==> config.mk <==
export PLATFORM = asap7
export DESIGN_NAME = mem_port_arbiter
export DESIGN_NICKNAME = d
export VERILOG_FILES = /design/src/rtl/mem_arb_pkg.sv /design/src/rtl/mem_arb_wait_ctr.sv /design/src/rtl/mem_port_arbiter.sv
export SDC_FILE = /design/constraint.sdc
export NUM_CORES = 1
export LEC_CHECK = 0
export ABC_AREA = 1
export ABC_CLOCK_PERIOD_IN_PS = 410
export BUFFER_PORTS_ARGS = -buffer_cell BUFx4_ASAP7_75t_R
export CORE_ASPECT_RATIO = 1.1
export CORE_MARGIN = 2
export CORE_UTILIZATION = 36
export CORNER = TC
export DETAILED_ROUTE_END_ITERATION = 10
export PLACE_DENSITY = 0.88
export REMOVE_ABC_BUFFERS = 1
export SYNTH_ARGS = -nofsm -noshare
export SYNTH_HDL_FRONTEND = slang
export SYNTH_SLANG_ARGS = --single-unit
export TNS_END_PERCENT = 20
==> constraint.sdc <==
# times in ps, capacitances in fF
create_clock -name clk -period 410 [get_ports clk]
set_input_delay 20.5 -clock clk [delete_from_list [all_inputs] [get_ports clk]]
set_output_delay 20.5 -clock clk [all_outputs]
set_load 2 [all_outputs]
==> src/rtl/mem_arb_pkg.sv <==
// Shared types and constants for the memory port arbiter.
package mem_arb_pkg;

   // Dump sequencing states; IDLE is the only state that grants traffic.
   typedef enum logic [1:0] {
      IDLE  = 2'd0,
      DRAIN = 2'd1,
      DUMP  = 2'd2,
      DONE  = 2'd3
   } arb_state_t;

   // Requester ids stored with an in-flight read.
   localparam logic REQ_IF = 1'b0;
   localparam logic REQ_D  = 1'b1;

   // Low address bits that must be zero for a word access.
   localparam logic [31:0] WORD_ALIGN_MASK = 32'h0000_0003;

   function automatic logic is_misaligned(input logic [31:0] addr);
      return (addr & WORD_ALIGN_MASK) != 32'h0;
   endfunction

endpackage

==> src/rtl/mem_arb_wait_ctr.sv <==
// Saturating fetch starvation counter: counts cycles a pending fetch loses.
module mem_arb_wait_ctr #(
   parameter int MAX_WAIT = 4,
   parameter int CW       = $clog2(MAX_WAIT + 1)
) (
   input  logic          clk,
   input  logic          rst_n,
   input  logic          i_req,
   input  logic          i_grant,
   output logic [CW-1:0] o_cnt
);

   localparam logic [CW-1:0] MAX_W = CW'(MAX_WAIT);

   logic [CW-1:0] r_cnt;

   // Clear on grant, count up while the fetch is waiting, hold otherwise.
   always_ff @(posedge clk or negedge rst_n) begin
      if (!rst_n) begin
         r_cnt <= '0;
      end else if (i_grant) begin
         r_cnt <= '0;
      end else if (i_req && (r_cnt != MAX_W)) begin
         r_cnt <= r_cnt + 1'b1;
      end
   end

   assign o_cnt = r_cnt;

endmodule

==> src/rtl/mem_port_arbiter.sv <==
// Shares one single-port word memory between instruction fetch and data
// access, with data priority, a fetch starvation guard and dump sequencing.
//
// Handshake: a request is accepted in the cycle where req & ready are both
// high; ready is combinational from req, FSM state and the wait counter.
// Read data returns on rvalid, READ_LAT cycles after acceptance.
module mem_port_arbiter
   import mem_arb_pkg::*;
#(
   parameter int READ_LAT = 1,
   parameter int MAX_WAIT = 4
) (
   input  logic        clk,
   input  logic        rst_n,
   input  logic        if_req,
   input  logic [31:0] if_addr,
   output logic        if_ready,
   output logic        if_rvalid,
   output logic [31:0] if_rdata,
   output logic        if_err,
   input  logic        d_req,
   input  logic        d_wr,
   input  logic [31:0] d_addr,
   input  logic [31:0] d_wdata,
   output logic        d_ready,
   output logic        d_rvalid,
   output logic [31:0] d_rdata,
   output logic        d_err,
   output logic        mem_enable,
   output logic        mem_wr,
   output logic [31:0] mem_addr,
   output logic [31:0] mem_data_in,
   input  logic [31:0] mem_data_out,
   input  logic        dump_req,
   output logic        mem_createdump,
   output logic        dump_done,
   output logic [1:0]  dbg_state
);

   localparam int            CW    = $clog2(MAX_WAIT + 1);
   localparam logic [CW-1:0] MAX_W = CW'(MAX_WAIT);

   arb_state_t    r_state;
   logic          r_rd_valid;
   logic          r_rd_id;
   logic [CW-1:0] w_wait_cnt;
   logic          w_grant_ok;
   logic          w_d_win;
   logic          w_if_win;
   logic          w_d_go;
   logic          w_if_go;
   logic          w_rd_acc;

   mem_arb_wait_ctr #(
      .MAX_WAIT (MAX_WAIT),
      .CW       (CW)
   ) u_wait_ctr (
      .clk     (clk),
      .rst_n   (rst_n),
      .i_req   (if_req),
      .i_grant (w_if_win),
      .o_cnt   (w_wait_cnt)
   );

   // Arbitration: data wins unless the fetch has waited MAX_WAIT cycles;
   // a dump request in IDLE blocks every grant in that cycle.
   always_comb begin
      w_grant_ok = rst_n && (r_state == IDLE) && !dump_req;
      w_d_win    = w_grant_ok && d_req && (w_wait_cnt < MAX_W);
      w_if_win   = w_grant_ok && if_req && !w_d_win;
      w_d_go     = w_d_win && !is_misaligned(d_addr);
      w_if_go    = w_if_win && !is_misaligned(if_addr);
      w_rd_acc   = (w_d_go && !d_wr) || w_if_go;
   end

   assign d_ready  = w_d_win;
   assign if_ready = w_if_win;
   assign d_err    = w_d_win && is_misaligned(d_addr);
   assign if_err   = w_if_win && is_misaligned(if_addr);

   // Memory port drive from the aligned winner; idle port is all zeros.
   always_comb begin
      mem_enable  = 1'b0;
      mem_wr      = 1'b0;
      mem_addr    = 32'h0;
      mem_data_in = 32'h0;
      if (w_d_go) begin
         mem_enable  = 1'b1;
         mem_wr      = d_wr;
         mem_addr    = d_addr;
         mem_data_in = d_wdata;
      end else if (w_if_go) begin
         mem_enable  = 1'b1;
         mem_addr    = if_addr;
      end
   end

   // In-flight read owner; only used when the memory has a latency stage.
   always_ff @(posedge clk or negedge rst_n) begin
      if (!rst_n) begin
         r_rd_valid <= 1'b0;
         r_rd_id    <= REQ_IF;
      end else begin
         r_rd_valid <= (READ_LAT != 0) && w_rd_acc;
         if (w_rd_acc) begin
            r_rd_id <= w_d_go ? REQ_D : REQ_IF;
         end
      end
   end

   // Route read data to its owner; the non-owner sees zero.
   always_comb begin
      if (READ_LAT == 0) begin
         d_rvalid  = w_d_go && !d_wr;
         if_rvalid = w_if_go;
      end else begin
         d_rvalid  = r_rd_valid && (r_rd_id == REQ_D);
         if_rvalid = r_rd_valid && (r_rd_id == REQ_IF);
      end
      d_rdata  = d_rvalid  ? mem_data_out : 32'h0;
      if_rdata = if_rvalid ? mem_data_out : 32'h0;
   end

   // Dump sequencer: drain in-flight reads, strobe the dump, report done.
   always_ff @(posedge clk or negedge rst_n) begin
      if (!rst_n) begin
         r_state <= IDLE;
      end else begin
         case (r_state)
            IDLE:    if (dump_req) r_state <= DRAIN;
            DRAIN:   if (!r_rd_valid) r_state <= DUMP;
            DUMP:    r_state <= DONE;
            DONE:    r_state <= IDLE;
            default: r_state <= IDLE;
         endcase
      end
   end

   assign mem_createdump = (r_state == DUMP);
   assign dump_done      = (r_state == DONE);
   assign dbg_state      = r_state;

endmodule

==> asap7_excerpts/config.mk <==
# Some lines of asap7/config.mk
# The design's config.mk overrides what is set with ?=.
export DONT_USE_CELLS          = *x1p*_ASAP7* *xp*_ASAP7*
export DONT_USE_CELLS          += SDF* ICG*
export MIN_ROUTING_LAYER       ?= M2
export MIN_CLK_ROUTING_LAYER   ?= M4
export MAX_ROUTING_LAYER       ?= M7
==> asap7_excerpts/tech.lef <==
# Some lines of asap7/lef/asap7_tech_1x_201209.lef
LAYER M2
  TYPE ROUTING ;
  DIRECTION HORIZONTAL ;
  WIDTH 0.018 ;
  PITCH 0.045 0.036 ;
END M2
LAYER M3
  TYPE ROUTING ;
  DIRECTION VERTICAL ;
  PITCH 0.036 ;
  WIDTH 0.018 ;
END M3
LAYER M4
  TYPE ROUTING ;
  DIRECTION HORIZONTAL ;
  PITCH 0.048 ;
  WIDTH 0.024 ;
END M4
LAYER M5
  TYPE ROUTING ;
  DIRECTION VERTICAL ;
  PITCH 0.048 ;
  WIDTH 0.024 ;
END M5
LAYER M6
  TYPE ROUTING ;
  DIRECTION HORIZONTAL ;
  PITCH 0.064 ;
  WIDTH 0.032 ;
END M6
LAYER M7
  TYPE ROUTING ;
  DIRECTION VERTICAL ;
  PITCH 0.064 ;
  WIDTH 0.032 ;
  TYPE ROUTING ;
  DIRECTION VERTICAL ;
END M7
# Some lines of asap7/lef/asap7sc7p5t_28_R_1x_220121a.lef
SITE asap7sc7p5t
  CLASS CORE ;
  SIZE 0.054 BY 0.270 ;
END asap7sc7p5t
==> asap7_excerpts/setRC.tcl <==
# Some lines of asap7/setRC.tcl
# kohm/um and fF/um, for estimates until the routed wires are extracted.
set_layer_rc -layer M2 -resistance 4.62311E-02 -capacitance 1.84542E-01
set_layer_rc -layer M3 -resistance 3.63251E-02 -capacitance 1.53955E-01
set_layer_rc -layer M4 -resistance 2.03083E-02 -capacitance 1.89434E-01
set_layer_rc -layer M5 -resistance 1.93005E-02 -capacitance 1.71593E-01
set_layer_rc -layer M6 -resistance 1.18619E-02 -capacitance 1.76146E-01
set_layer_rc -layer M7 -resistance 1.25311E-02 -capacitance 1.47030E-01
set_wire_rc -signal -resistance 3.23151E-02 -capacitance 1.73323E-01
set_wire_rc -clock -resistance 5.13971E-02 -capacitance 1.44549E-01
==> asap7_excerpts/cells.lib <==
/* An excerpt, not the whole library; the values are those that the flow read. It holds, for a
   selection of cell families, the type with the most instances after synthesis of the first run.
   Some cells of the worst setup path after synthesis of the first run are included. Delay tables
   are given for some arcs of that path, cut to the rows and columns near its slews and loads.
   Further tables are examples, with their first few index points only. All files have the units and
   conditions of the first. Other cells, attributes and tables are omitted. */
/* asap7/lib/NLDM/asap7sc7p5t_INVBUF_RVT_TT_nldm_220122.lib.gz */
library (asap7sc7p5t_INVBUF_RVT_TT_nldm_211120) {
  delay_model : table_lookup;
  capacitive_load_unit (1,ff);
  leakage_power_unit : "1pW";
  time_unit : "1ps";
  voltage_unit : "1V";
  nom_temperature : 25;
  nom_voltage : 0.7;
  operating_conditions (PVT_0P7V_25C) {
    process : 1;
    temperature : 25;
    voltage : 0.7;
  }
  lu_table_template (delay_template_7x7_x1) {
    variable_1 : input_net_transition;
    variable_2 : total_output_net_capacitance;
  }
  cell (BUFx2_ASAP7_75t_R) {
    area : 0.0729;
    leakage_power () {
      value : 136.426;
    }
    pin (Y) {
      direction : output;
      function : "A";
      max_capacitance : 92.16;
    }
    pin (A) {
      direction : input;
      capacitance : 0.534279;
    }
  }
  cell (BUFx3_ASAP7_75t_R) {
    area : 0.08748;
    pin (Y) {
      direction : output;
      function : "A";
      max_capacitance : 92.16;
      timing () {
        related_pin : "A";
        timing_sense : positive_unate;
        timing_type : combinational;
        cell_fall (delay_template_7x7_x1) {
          index_1 ("10, 20, 40");
          index_2 ("2.88, 5.76");
          values ( \
            "20.5664, 24.3236", \
            "24.2364, 27.9728", \
            "30.5576, 34.4179" \
          );
        }
      }
    }
    pin (A) {
      direction : input;
      capacitance : 0.62959;
    }
  }
  cell (INVx1_ASAP7_75t_R) {
    area : 0.04374;
    leakage_power () {
      value : 51.1588;
    }
    pin (Y) {
      direction : output;
      function : "!A";
      max_capacitance : 46.08;
    }
    pin (A) {
      direction : input;
      capacitance : 0.619928;
    }
  }
}
/* asap7/lib/NLDM/asap7sc7p5t_OA_RVT_TT_nldm_211120.lib.gz */
library (asap7sc7p5t_OA_RVT_TT_nldm_211120) {
  cell (OAI22x1_ASAP7_75t_R) {
    area : 0.1458;
    leakage_power () {
      value : 175.944;
    }
    pin (Y) {
      direction : output;
      function : "(!A1 * !A2) + (!B1 * !B2)";
      max_capacitance : 46.08;
    }
    pin (A1) {
      direction : input;
      capacitance : 1.07027;
    }
    pin (A2) {
      direction : input;
      capacitance : 1.2082;
    }
    pin (B1) {
      direction : input;
      capacitance : 0.978748;
    }
    pin (B2) {
      direction : input;
      capacitance : 1.12179;
    }
  }
}
/* asap7/lib/NLDM/asap7sc7p5t_SEQ_RVT_TT_nldm_220123.lib */
library (asap7sc7p5t_SEQ_RVT_TT_nldm_220123) {
  lu_table_template (delay_template_7x7) {
    variable_1 : input_net_transition;
    variable_2 : total_output_net_capacitance;
  }
  cell (DFFASRHQNx1_ASAP7_75t_R) {
    area : 0.37908;
    pin (QN) {
      direction : output;
      function : "IQN";
      max_capacitance : 46.08;
      timing () {
        related_pin : "CLK";
        timing_sense : non_unate;
        timing_type : rising_edge;
        cell_fall (delay_template_7x7) {
          index_1 ("5, 10");
          index_2 ("2.88, 5.76, 11.52");
          values ( \
            "67.2161, 80.6453, 102.26", \
            "68.9454, 82.3745, 103.994" \
          );
        }
      }
    }
    pin (CLK) {
      direction : input;
      capacitance : 0.462899;
    }
    pin (D) {
      direction : input;
      capacitance : 0.561679;
    }
    pin (RESETN) {
      direction : input;
      capacitance : 0.73979;
    }
    pin (SETN) {
      direction : input;
      capacitance : 1.07945;
    }
    ff (IQN,IQNN) {
      clear : "!SETN";
      clocked_on : "CLK";
      next_state : "!D";
      preset : "!RESETN";
    }
  }
}
/* asap7/lib/NLDM/asap7sc7p5t_SIMPLE_RVT_TT_nldm_211120.lib.gz */
library (asap7sc7p5t_SIMPLE_RVT_TT_nldm_211120) {
  lu_table_template (delay_template_7x7_x1) {
    variable_1 : input_net_transition;
    variable_2 : total_output_net_capacitance;
  }
  power_lut_template (power_template_7x7_x1) {
    variable_1 : input_transition_time;
    variable_2 : total_output_net_capacitance;
  }
  cell (AND2x2_ASAP7_75t_R) {
    area : 0.08748;
    leakage_power () {
      value : 149.786;
    }
    pin (Y) {
      direction : output;
      function : "(A * B)";
      max_capacitance : 92.16;
      timing () {
        related_pin : "B";
        timing_sense : positive_unate;
        timing_type : combinational;
        cell_fall (delay_template_7x7_x1) {
          index_1 ("10, 20");
          index_2 ("1.44, 2.88, 5.76");
          values ( \
            "20.6979, 23.8095, 29.1045", \
            "24.3725, 27.4639, 32.7735" \
          );
        }
      }
      internal_power () {
        related_pin : "B";
        rise_power (power_template_7x7_x1) {
          index_1 ("5, 10");
          index_2 ("1.44, 2.88");
          values ( \
            "0.175097, 0.183024", \
            "0.171715, 0.179555" \
          );
        }
      }
    }
    pin (A) {
      direction : input;
      capacitance : 0.483326;
    }
    pin (B) {
      direction : input;
      capacitance : 0.526322;
    }
  }
  cell (NOR2x2_ASAP7_75t_R) {
    area : 0.1458;
    pin (Y) {
      direction : output;
      function : "(!A * !B)";
      max_capacitance : 92.16;
      timing () {
        related_pin : "B";
        timing_sense : negative_unate;
        timing_type : combinational;
        cell_fall (delay_template_7x7_x1) {
          index_1 ("20, 40, 80");
          index_2 ("5.76, 11.52");
          values ( \
            "20.0166, 29.4381", \
            "26.3428, 36.6075", \
            "35.2838, 48.8873" \
          );
        }
      }
    }
    pin (A) {
      direction : input;
      capacitance : 1.93079;
    }
    pin (B) {
      direction : input;
      capacitance : 2.05083;
    }
  }
}
Word-level counts from Yosys, hierarchy flattened --
Index checks and enable logic that the tools add are counted.
Storage, ports and cells: register bits after elaboration 7, bits in latches 0, RAM bits 0, ROM bits 0, output and inout port bits 140, word-level logic and storage cells 52, memories kept 0
Cells by class: add/sub/neg operators 1, multipliers 0, divide/modulo/power cells 0, order comparisons 1, eq/ne operators 6, shift operators 0, multiplexer cells 14, bitwise gates (word level) 1, reductions and logical operators 25
Operator list (count):
- two-way mux 32 bit | 5
- nonzero test 32 bit | 2
- logical AND 1 bit | 14
- one-hot mux 2 bit (4 select lines) | 1
- two-way mux 3 bit | 2
- zero test 1 bit | 5
- == test 2 bit (second input constant) | 2
- two-way mux 1 bit | 4
- two-way mux 2 bit | 2
- inequality test 2 bit (second input constant) | 2
- adder 3 x 1 -> 3 bit (second input constant) | 1
- < comparator 3 bit (second input constant) | 1
- inequality test 3 bit (second input constant) | 1
- == test 2 x 1 -> 1 bit (second input constant) | 1
- zero test 2 bit | 1
- AND reduction 2 bit | 1
- nonzero test 2 bit | 1
- logical OR 1 bit | 1
- inverter 1 bit | 1

Depth between registers and ports, before layout --
Gate-level depths: netlist of the first run.
depth after elaboration 10, mapped depth 7, gate-level depth less buffers 7

Cells and area by module --
A second synthesis of the first run with hierarchy kept.
Unflattened totals: cells, all modules 274, area total of the unflattened synthesis 28.912 um2
Modules (own cells, without submodules):
- mem_port_arbiter | times used 1, cells each 256, area each 26.171 um2, seq. area each 1.516 um2
- mem_arb_wait_ctr | times used 1, cells each 18, area each 2.741 um2, seq. area each 1.137 um2

Worst setup path after synthesis of the first run --
OpenSTA, ideal clock, no wires.
kind register to output, start point register r_state[1] (netlist: dbg_state[1]), end point output mem_data_in[10], arrival time 232.2 ps, data required time 389.5 ps, slack 157.3 ps, stages on the path, launching flop included 7, buffers on the path 1, cell sequence DFFASRHQNx1 > NAND2x2 > NOR2x2 > NAND3x2 > NOR2x2 > BUFx3 > AND2x2
Between the ends: longest elaborated chain between the ends 7
RTL lines:
- from (decl) | RTL line mem_port_arbiter.sv:43 | arb_state_t r_state;
- from (signal assigned) | RTL line mem_port_arbiter.sv:127 | r_state <= IDLE;
- from (signal assigned) | RTL line mem_port_arbiter.sv:130 | IDLE: if (dump_req) r_state <= DRAIN;
- from (signal assigned) | RTL line mem_port_arbiter.sv:131 | DRAIN: if (!r_rd_valid) r_state <= DUMP;
- zero test 2 bit | RTL line mem_port_arbiter.sv:68 | w_grant_ok = rst_n && (r_state == IDLE) && !dump_req;
- logical AND 1 bit (2 in a row) | RTL line mem_port_arbiter.sv:68
- logical AND 1 bit (2 in a row) | RTL line mem_port_arbiter.sv:69 | w_d_win = w_grant_ok && d_req && (w_wait_cnt < MAX_W);
- logical AND 1 bit | RTL line mem_port_arbiter.sv:71 | w_d_go = w_d_win && !is_misaligned(d_addr);
- two-way mux 32 bit | RTL line mem_port_arbiter.sv:87 | if (w_d_go) begin
- to (decl) | RTL line mem_port_arbiter.sv:32 | output logic [31:0] mem_data_in,
No other way between the ends.

Worst setup path after layout of the first run --
start point register r_state[1] (netlist: dbg_state[1]), end point output mem_addr[9]
Between the ends: longest elaborated chain between the ends 10
RTL lines:
- zero test 2 bit * | RTL line mem_port_arbiter.sv:68
- logical AND 1 bit * (2 in a row) | RTL line mem_port_arbiter.sv:68
- logical AND 1 bit (2 in a row) | RTL line mem_port_arbiter.sv:69
- zero test 1 bit | RTL line mem_port_arbiter.sv:70 | w_if_win = w_grant_ok && if_req && !w_d_win;
- logical AND 1 bit | RTL line mem_port_arbiter.sv:70
- logical AND 1 bit | RTL line mem_port_arbiter.sv:72 | w_if_go = w_if_win && !is_misaligned(if_addr);
- two-way mux 32 bit | RTL line mem_port_arbiter.sv:92 | end else if (w_if_go) begin
- two-way mux 32 bit * | RTL line mem_port_arbiter.sv:87
- to (decl) | RTL line mem_port_arbiter.sv:31 | output logic [31:0] mem_addr,
Mark *: on every way between the ends. The rest lies on a longest branch, timed or not.

The excerpt's cells in the synthesized netlist of the first run --
Instances and area:
- INVx1 | count 68, area 2.974 um2
- AND2x2 | count 67, area 5.861 um2
- OAI22x1 | count 29, area 4.228 um2
- BUFx2 | count 12, area 0.875 um2
- DFFASRHQNx1 | count 7, area 2.654 um2
- NOR2x2 | count 3, area 0.437 um2
- BUFx3 | count 3, area 0.262 um2
- other types (17) | count 74, area 7.815 um2
- all cells | count 263, area 25.107 um2

Slew, load and delay along the worst setup path after synthesis of the first run --
OpenSTA, ideal clock, no wires.
Launch: kind register to output, launch clock arrival 0.0 ps
Arc by arc:
- DFFASRHQNx1 | arc CLK -> QN, transitions rise -> fall, input transition 0.0 ps, fanout 5, load 5.21 fF, arc delay 76.4 ps, output arrival 76.4 ps
- NAND2x2 | arc B -> Y, transitions fall -> rise, input transition 53.0 ps, fanout 2, load 2.60 fF, arc delay 24.3 ps, output arrival 100.7 ps
- NOR2x2 | arc B -> Y, transitions rise -> fall, input transition 26.7 ps, fanout 3, load 6.29 fF, arc delay 23.0 ps, output arrival 123.7 ps
- NAND3x2 | arc A -> Y, transitions fall -> rise, input transition 27.3 ps, fanout 3, load 3.69 fF, arc delay 22.4 ps, output arrival 146.1 ps
- NOR2x2 | arc B -> Y, transitions rise -> fall, input transition 29.7 ps, fanout 9, load 9.07 fF, arc delay 28.8 ps, output arrival 174.9 ps
- BUFx3 | arc A -> Y, transitions fall -> fall, input transition 37.0 ps, fanout 10, load 5.26 fF, arc delay 32.8 ps, output arrival 207.7 ps
- AND2x2 | arc B -> Y, transitions fall -> fall, input transition 17.1 ps, fanout 1, load 2.00 fF, arc delay 24.5 ps, output arrival 232.2 ps
At the end point: arrival time 232.2 ps, data required time 389.5 ps, slack 157.3 ps

==> results.yml, run 1 <==
run_status:
  status: "finished, final reports clean"
final_layout:
  drive_above_1_share_pct: 67.67
  antenna_cells: 0
  layout.nets: 664
  fin_area_um2: 53.22
  final_common_cell: "BUFx4"
  syn2layout_area_growth_pct: 112.0
  most-common-layout-cells: "BUFx4 (271), INVx1 (68), AND2x2 (67)"
  fill_cells: 328
logic_synthesis:
  ys_warn_count: 1
  synth.distinct_cells: 24
  syn-cell-area_um2: 25.11
  ys_ff_latch: 7
  syn_area_per_cell_um2: 0.09546
  seq_area_frac_synth_pct: 10.57
  synthCells: 263
die:
  initial_utilization_pct: 38.05
  rows: 31
  design.die.area_um2: 152.6
  fp.dieW_um: 11.96
  die_h_um: 12.76
  num_io_pins: 274
  core_um2: 65.99
global_routing:
  grt_overflow: 0
  grt_pass1_wl_um: 2059
  grt_use_total_pct: 11.15
  grt_pass1_vias: 3288
  grt_max_degree: 35
cts:
  cts_tree: "built"
  clock_path_buffers: 2
  cts_setup_buffers: 0
  cts.sinks: 7
  cts_resized: 0
  cts-root-buf: "BUFx2"
  clkTransAtPathRegs_ps: 14
  h-tree-depth: 1
  cts-buffers-inserted: 3
  clock_latency_ps: 37
critical_path:
  worstSetupEndpointType: "output pin"
  cp.arrival_ps: 346
  reg2reg_slack_ps: 131
  critPathKind: "flip-flop to output pin"
  worstPathMaxFanout: 31
  required_ps: 390
  worst_setup_path_start_kind: "flip-flop"
placed_design:
  gp_congestion: 0.6337
  dpl_cell_area_um2: 52.78
  numPortBuffers: 271
  dp_hpwl_um: 1381
  pre_cts_ws_ps: 86.49
detailed_routing:
  drtIter0Drc: 97
  drc_errors: 0
  dr.pass1.iters: 4
  ant_nets: 0
  wirelength_um: 1486
  vias_per_cell: 5.538
  vias: 3273
  wl_per_cell_um: 2.514
sta:
  clock_skew_ps: 1.649
  tns_ps: 0
  fin_crit_ps: 367.0
  worst_pin_slew_ps: 201.2
  slew_violations: 0
  grt_setup_unrepaired: "false"
  fin_hold_ws_ps: 21.76
  hold_viol_final: 0
  fmax_ghz: 2.725
  slew_headroom_pct: 37.13
  setup_viol: 0
  fin_crit_sh_pct: 89.50
  setup_ws_ps: 43.04
pwr:
  power_mw: 0.1922
  ir_worst_vdd_v: 0.001377
  pwr_density_cell_mw_per_mm2: 3612
  leakage_nw: 70.18
min_path:
  hold_path_class: "input port to flip-flop"
run:
  drv_cap: 0
-- worst max-delay path: stages, from the launching register on --
cell and delay [ps]:
DFFASRHQNx1 82, NAND2x2 25, NOR2x2 24, NAND3x2 26, NOR2x2 21, INVx3 55, OAI22x1 27, BUFx4 36
-- power by group --
part / switching (mW) / internal (mW)
registers: 0.0135 / 0.0334
logic: 0.0596 / 0.0688
clock network: 0.00708 / 0.00979
-- repair_timing --
item,4_1_cts,5_1_grt
hold buffers,2,0
hold endpoints to repair,7,0
setup endpoints to repair,0,0
-- registers in the layout, indices dropped and copies added (netlist names) --
signal,count
u_wait_ctr.o_cnt,3
dbg_state,2
r_rd_id,1
r_rd_valid,1
-- layer usage --
layer	vias up	track usage (%)	wire length, um
M7	-	0	0
M6	0	0	0
M5	2	6.500	141
M4	105	17.71	464
M3	375	17.24	503
M2	1473	15.57	377
M1	1318	-	-
-- cell usage after synthesis --
cell type     n  area, um2
OR2x2         1    0.08748
NOR2x2        3     0.4374
BUFx3         3     0.2624
INVx3         1    0.07290
AO21x1        1    0.08748
BUFx12f       3     0.7873
INVx1        68      2.974
TIEHIx1       1    0.04374
BUFx6f        3     0.4374
OR3x1         1    0.08748
OAI21x1       1     0.1166
INVx6         1     0.1166
NAND2x1       5     0.4374
AND2x2       67      5.861
NAND2x2       2     0.2916
NOR2x1       11     0.9623
BUFx2        12     0.8748
DFFASRHQNx1   7      2.654
NAND3x2       2     0.5832
XNOR2x2       1     0.1604
OAI22x1      29      4.228
TIELOx1       1    0.04374
AND3x1       36      3.149
AOI21x1       3     0.3499
-- stage by stage --
stage,instances,util (%)
global placement,585,79.98
floorplan,249,-
global route,591,80.65
finish,591,80.65
CTS,591,80.65
detailed placement,585,79.98
-- logic make-up after synthesis --
family	after synthesis	share of synthesized area [%]
AO/OA/AOI/OAI	34	19.05
AND/OR/NAND/NOR	128	47.39
buffers and inverters	91	22.01
XOR/XNOR	1	0.6388
flip-flops	7	10.57
other	2	0.3484
-- cell type report --
cell class / instances / area (um2) / share of cell area, %
flip-flops and latches: 7 / 2.654 / 4.986
tie cells: 9 / 0.3937 / 0.7397
well taps: 62 / 1.808 / 3.397
repair buffers: 276 / 28.07 / 52.74
multi-input cells: 163 / 16.84 / 31.64
clock buffers: 4 / 0.2916 / 0.5479
inverters: 70 / 3.164 / 5.945
-- final timing paths --
check / depth (start not counted) / start / endpoint
max in group asynchronous: 3 / rst_n / r_rd_id
worst min-delay path: 4 / d_wr / r_rd_valid
worst max-delay path: 7 / dbg_state[1] / mem_addr[9]
min in group asynchronous: 3 / rst_n / u_wait_ctr.o_cnt[2]
worst max register to register: 7 / dbg_state[1] / r_rd_valid
worst min register to register: 2 / u_wait_ctr.o_cnt[1] / u_wait_ctr.o_cnt[1]
Note: power is estimated with default switching activity, not from simulation.
==> run 2: changes to the inputs <==
--- a/config.mk
+++ b/config.mk
@@ -8,13 +8,13 @@
 export ABC_AREA = 1
 export ABC_CLOCK_PERIOD_IN_PS = 410
 export BUFFER_PORTS_ARGS = -buffer_cell BUFx4_ASAP7_75t_R
+export CAP_MARGIN = 30
 export CORE_ASPECT_RATIO = 1.1
 export CORE_MARGIN = 2
 export CORE_UTILIZATION = 36
 export CORNER = TC
 export DETAILED_ROUTE_END_ITERATION = 10
 export PLACE_DENSITY = 0.88
-export REMOVE_ABC_BUFFERS = 1
 export SYNTH_ARGS = -nofsm -noshare
 export SYNTH_HDL_FRONTEND = slang
 export SYNTH_SLANG_ARGS = --single-unit
==> results.yml, run 2 (synthesis results as in run 1) <==
run_status:
  status: "finished, final reports clean"
global_routing:
  grt_max_degree: 36
  grt_pass1_vias: 3286
  grt_overflow: 0
  grt_use_total_pct: 11.12
  grt_pass1_wl_um: 2059
critical_path:
  worstPathMaxFanout: 31
  worst_setup_path_start_kind: "flip-flop"
  critPathSlowestCell: "DFFASRHQNx1"
  worstSetupEndpointType: "output pin"
  cp_common_cell: "NOR2x2"
  cp_slowest_stage_delay_ps: 82
  required_ps: 390
  worst-r2r-cell-count: 7
  cp.arrival_ps: 345
  critPathKind: "flip-flop to output pin"
  cp_cell_sequence: "NAND2x2 -> NOR2x2 -> NAND3x2 -> NOR2x2 -> INVx3 -> OAI22x1 -> BUFx4"
cts:
  cts_tree: "built"
  clock_path_buffers: 2
  cts_resized: 0
  cts.sinks: 7
  clock_latency_ps: 36
  cts-buffers-inserted: 3
  cts_setup_buffers: 0
  h-tree-depth: 1
  clkTransAtPathRegs_ps: 14
  holdBufCountCts: 3
  cts-root-buf: "BUFx2"
placed_design:
  dp_hpwl_um: 1355
  gp_congestion: 0.6225
  numPortBuffers: 271
  dpl_cell_area_um2: 52.78
sta:
  tns_ps: 0
  slew_headroom_pct: 37.91
  fin_crit_sh_pct: 89.24
  hold_viol_final: 0
  fmax_ghz: 2.733
  fin_crit_ps: 365.9
  grt_setup_unrepaired: "false"
  clock_skew_ps: 2.052
  slew_violations: 0
  worst_pin_slew_ps: 198.7
  setup_viol: 0
die:
  fp.dieW_um: 11.96
  num_io_pins: 274
  design.die.area_um2: 152.6
  rows: 31
  core_um2: 65.99
  die_h_um: 12.76
  initial_utilization_pct: 38.05
detailed_routing:
  dr_wl_m4_um: 480
  wirelength_um: 1459
  wl_per_cell_um: 2.465
  drc_errors: 0
  route.m3.wl_um: 458
  vias_per_cell: 5.544
  dr.pass1.iters: 3
  ant_nets: 0
  drt-m2-wl_um: 384
  drtIter0Drc: 80
  vias: 3282
final_layout:
  post-route-util_pct: 80.76
  antenna_cells: 0
  most-common-layout-cells: "BUFx4 (271), INVx1 (68), AND2x2 (67)"
  drive_above_1_share_pct: 67.74
  final_common_cell: "BUFx4"
  fin_area_um2: 53.29
  syn2layout_area_growth_pct: 112.3
  largest_reg_flops: 3
  layout.nets: 665
pwr:
  ir_worst_vdd_v: 0.001722
  pwr_density_cell_mw_per_mm2: 3598
  leakage_nw: 70.24
run:
  drv_cap: 0
min_path:
  hold_path_class: "input port to asynchronous set/reset pin"
## run 2: cell types whose count changed in the layout (fill, tap and decap cells not counted), sizes merged
cell | before | now
BUF | 280 | 281
## run 2: worst paths after layout
path / slack [ps] / end / start
worst max-delay path: 44 / mem_addr[21] / dbg_state[1]
worst min-delay path: 15 / u_wait_ctr.o_cnt[1] / rst_n
worst max register to register: 132 / r_rd_valid / dbg_state[1]
worst min register to register: 75 / u_wait_ctr.o_cnt[1] / u_wait_ctr.o_cnt[1]
max in group asynchronous: 351 / dbg_state[0] / rst_n
min in group clk: 23 / r_rd_valid / d_wr
## run 2: per-stage QoR
stage / setup slack [ps] / power, mW / std cells / hold slack, ps
6_report: 44.10 / 0.1918 / 592 / 15.24
5_1_grt: 27.48 / 0.1997 / 592 / 15.07
4_1_cts: 45.07 / 0.1930 / 592 / 14.43
3_5_place_dp: 87.67 / 0.1758 / 585 / 25.03
3_3_place_gp: 91.83 / 0.1740 / 585 / 24.90
2_1_floorplan: 157.3 / 0.1174 / 270 / -0.6627
## run 2: worst max-delay path: cells and delay by family (launching register included)
kind / cells / cell delay [ps]
AOI/OAI and AO/OA: 1 / 27
and+or+nand+nor: 4 / 97
DFF: 1 / 82
buffers and inverters: 2 / 92
## run 2: area by class of cell
type	instances	area (um2)
clock buffer	4	0.2916
fill	377	12.70
inverter	70	3.164
multi-input combinational	163	16.84
sequential	7	2.654
tap	62	1.808
tie	9	0.3937
timing repair buffer	277	28.14
## run 2: per-layer routing
layer	part of all wire, %	up-vias	track usage (%)
M7	0	-	0
M6	0	0	0
M5	9.3	2	6.235
M4	33	101	17.15
M3	31	374	15.72
M2	26	1485	17.95
M1	-	1320	-
## run 2: power by group
part	switching (mW)	internal, mW
logic	0.0594	0.0689
clock network	0.00691	0.00979
registers	0.0133	0.0334
total	0.0796	0.112
==> run 3: changes to the inputs <==
--- a/config.mk
+++ b/config.mk
@@ -10,7 +10,7 @@
 export BUFFER_PORTS_ARGS = -buffer_cell BUFx4_ASAP7_75t_R
 export CAP_MARGIN = 30
 export CORE_ASPECT_RATIO = 1.1
-export CORE_MARGIN = 2
+export CORE_MARGIN = 1.5
 export CORE_UTILIZATION = 36
 export CORNER = TC
 export DETAILED_ROUTE_END_ITERATION = 10
==> results.yml, run 3 (synthesis results as in run 1) <==
sta:
  tns_ps: 0
  slew_headroom_pct: 35.82
  setup_ws_ps: 42.05
  hold_viol_final: 0
  clock_skew_ps: 2.292
  slew_violations: 0
  fin_crit_ps: 368.0
  fin_crit_sh_pct: 89.74
  worst_pin_slew_ps: 205.4
  fin_hold_ws_ps: 14.70
  fmax_ghz: 2.718
  grt_setup_unrepaired: "false"
  setup_viol: 0
critical_path:
  worstPathMaxFanout: 31
  critPathSlowestCell: "DFFASRHQNx1"
  cp_common_cell: "NOR2x2"
  cp_slowest_stage_delay_ps: 83
  cp_top_family: "simple AND/OR/NAND/NOR gates"
  cp_cell_sequence: "NAND2x2 -> NOR2x2 -> NAND3x2 -> NOR2x2 -> INVx3 -> OAI22x1 -> BUFx4"
  required_ps: 390
  worst-r2r-cell-count: 7
  cp.arrival_ps: 347
  rr_endpoint: "r_rd_valid"
  critPathKind: "flip-flop to output pin"
  critical_path_buf_inv_count: 2
  reg2reg_slack_ps: 122
  r2r-start: "dbg_state[1]"
  worst_setup_path_start_kind: "flip-flop"
  worstSetupEndpointType: "output pin"
cts:
  cts-buffers-inserted: 3
  cts_tree: "built"
  h-tree-depth: 1
  clock_latency_ps: 37
  cts_resized: 0
  clkTransAtPathRegs_ps: 15
  cts.sinks: 7
  cts-root-buf: "BUFx2"
  clock_path_buffers: 2
global_routing:
  use_m3_pct: 18.49
  use_m4_pct: 12.77
  gr-usage-m2_pct: 18.06
  grt_use_total_pct: 11.33
  grt_pass1_vias: 3346
  grt_overflow: 0
  grt_pass1_wl_um: 1827
  grt-busiest-layer: "M3"
  grt_max_degree: 36
pwr:
  power_mw: 0.1911
  leakage_nw: 70.24
  ir_worst_vdd_v: 0.001907
  pwr_density_cell_mw_per_mm2: 3587
min_path:
  hold_path_class: "input port to asynchronous set/reset pin"
run_status:
  status: "finished, final reports clean"
final_layout:
  drive_above_1_share_pct: 67.74
  fin_cells: 592
  fin_area_um2: 53.29
  final_common_cell: "BUFx4"
  most-common-layout-cells: "BUFx4 (271), INVx1 (68), AND2x2 (67)"
  largest_reg_flops: 3
  layout.nets: 665
  antenna_cells: 0
  syn2layout_area_growth_pct: 112.3
  post-route-util_pct: 80.21
die:
  core_um2: 66.44
  num_io_pins: 274
  fp.dieW_um: 10.96
  initial_utilization_pct: 37.79
  rows: 31
  design.die.area_um2: 128.9
  die_h_um: 11.76
detailed_routing:
  wl_per_cell_um: 2.095
  dr.pass1.iters: 2
  drc_errors: 0
  vias_per_cell: 5.554
  drtIter0Drc: 100
  ant_nets: 0
  wirelength_um: 1240
  vias: 3288
placed_design:
  numPortBuffers: 271
  pre_cts_ws_ps: 87.94
  dp_hpwl_um: 1141
  dpl_cell_area_um2: 52.78
  gp_congestion: 0.5757
  placedCellCount: 585
run:
  drv_cap: 0
run 3: per-layer routing:
| layer | wire length (um) | up-vias |
|---|---|---|
| M7 | 0 | - |
| M6 | 0 | 0 |
| M5 | 161 | 0 |
| M4 | 304 | 110 |
| M3 | 428 | 360 |
| M2 | 346 | 1498 |
| M1 | - | 1320 |
run 3: timing repair:
item / CTS / global route
hold endpoints to repair: 7 / 0
hold buffers: 3 / 0
setup buffers: 0 / 0
run 3: layout make-up:
class,instances,area [um2]
Tap cell,62,1.808
Timing Repair Buffer,277,28.14
Multi-Input combinational cell,163,16.84
Tie cell,9,0.3937
Sequential cell,7,2.654
Fill cell,348,13.15
Clock buffer,4,0.2916
Inverter,70,3.164
run 3: how the worst max path moves through the flow:
stage	from	to	slack, ps	cells after the start
finish	dbg_state[1]	mem_addr[30]	42	7
global route	dbg_state[1]	mem_addr[28]	27	7
CTS	dbg_state[1]	mem_addr[30]	46	7
detailed placement	dbg_state[1]	mem_addr[28]	88	7
global placement	dbg_state[1]	mem_addr[27]	92	7
floorplan	dbg_state[1]	mem_data_in[10]	157	6
run 3: worst min-delay path: stages:
cell and delay, ps:
BUFx2 13, BUFx2 16, BUFx4 30
run 3: report_power, final:
part	internal [mW]	switching [mW]	leakage [nW]	total (mW)
clock	0.00979	0.00692	0.273	0.0167
combinational	0.0689	0.0586	68.7	0.128
sequential	0.0334	0.0134	1.24	0.0468
total	0.112	0.0790	70.2	0.191
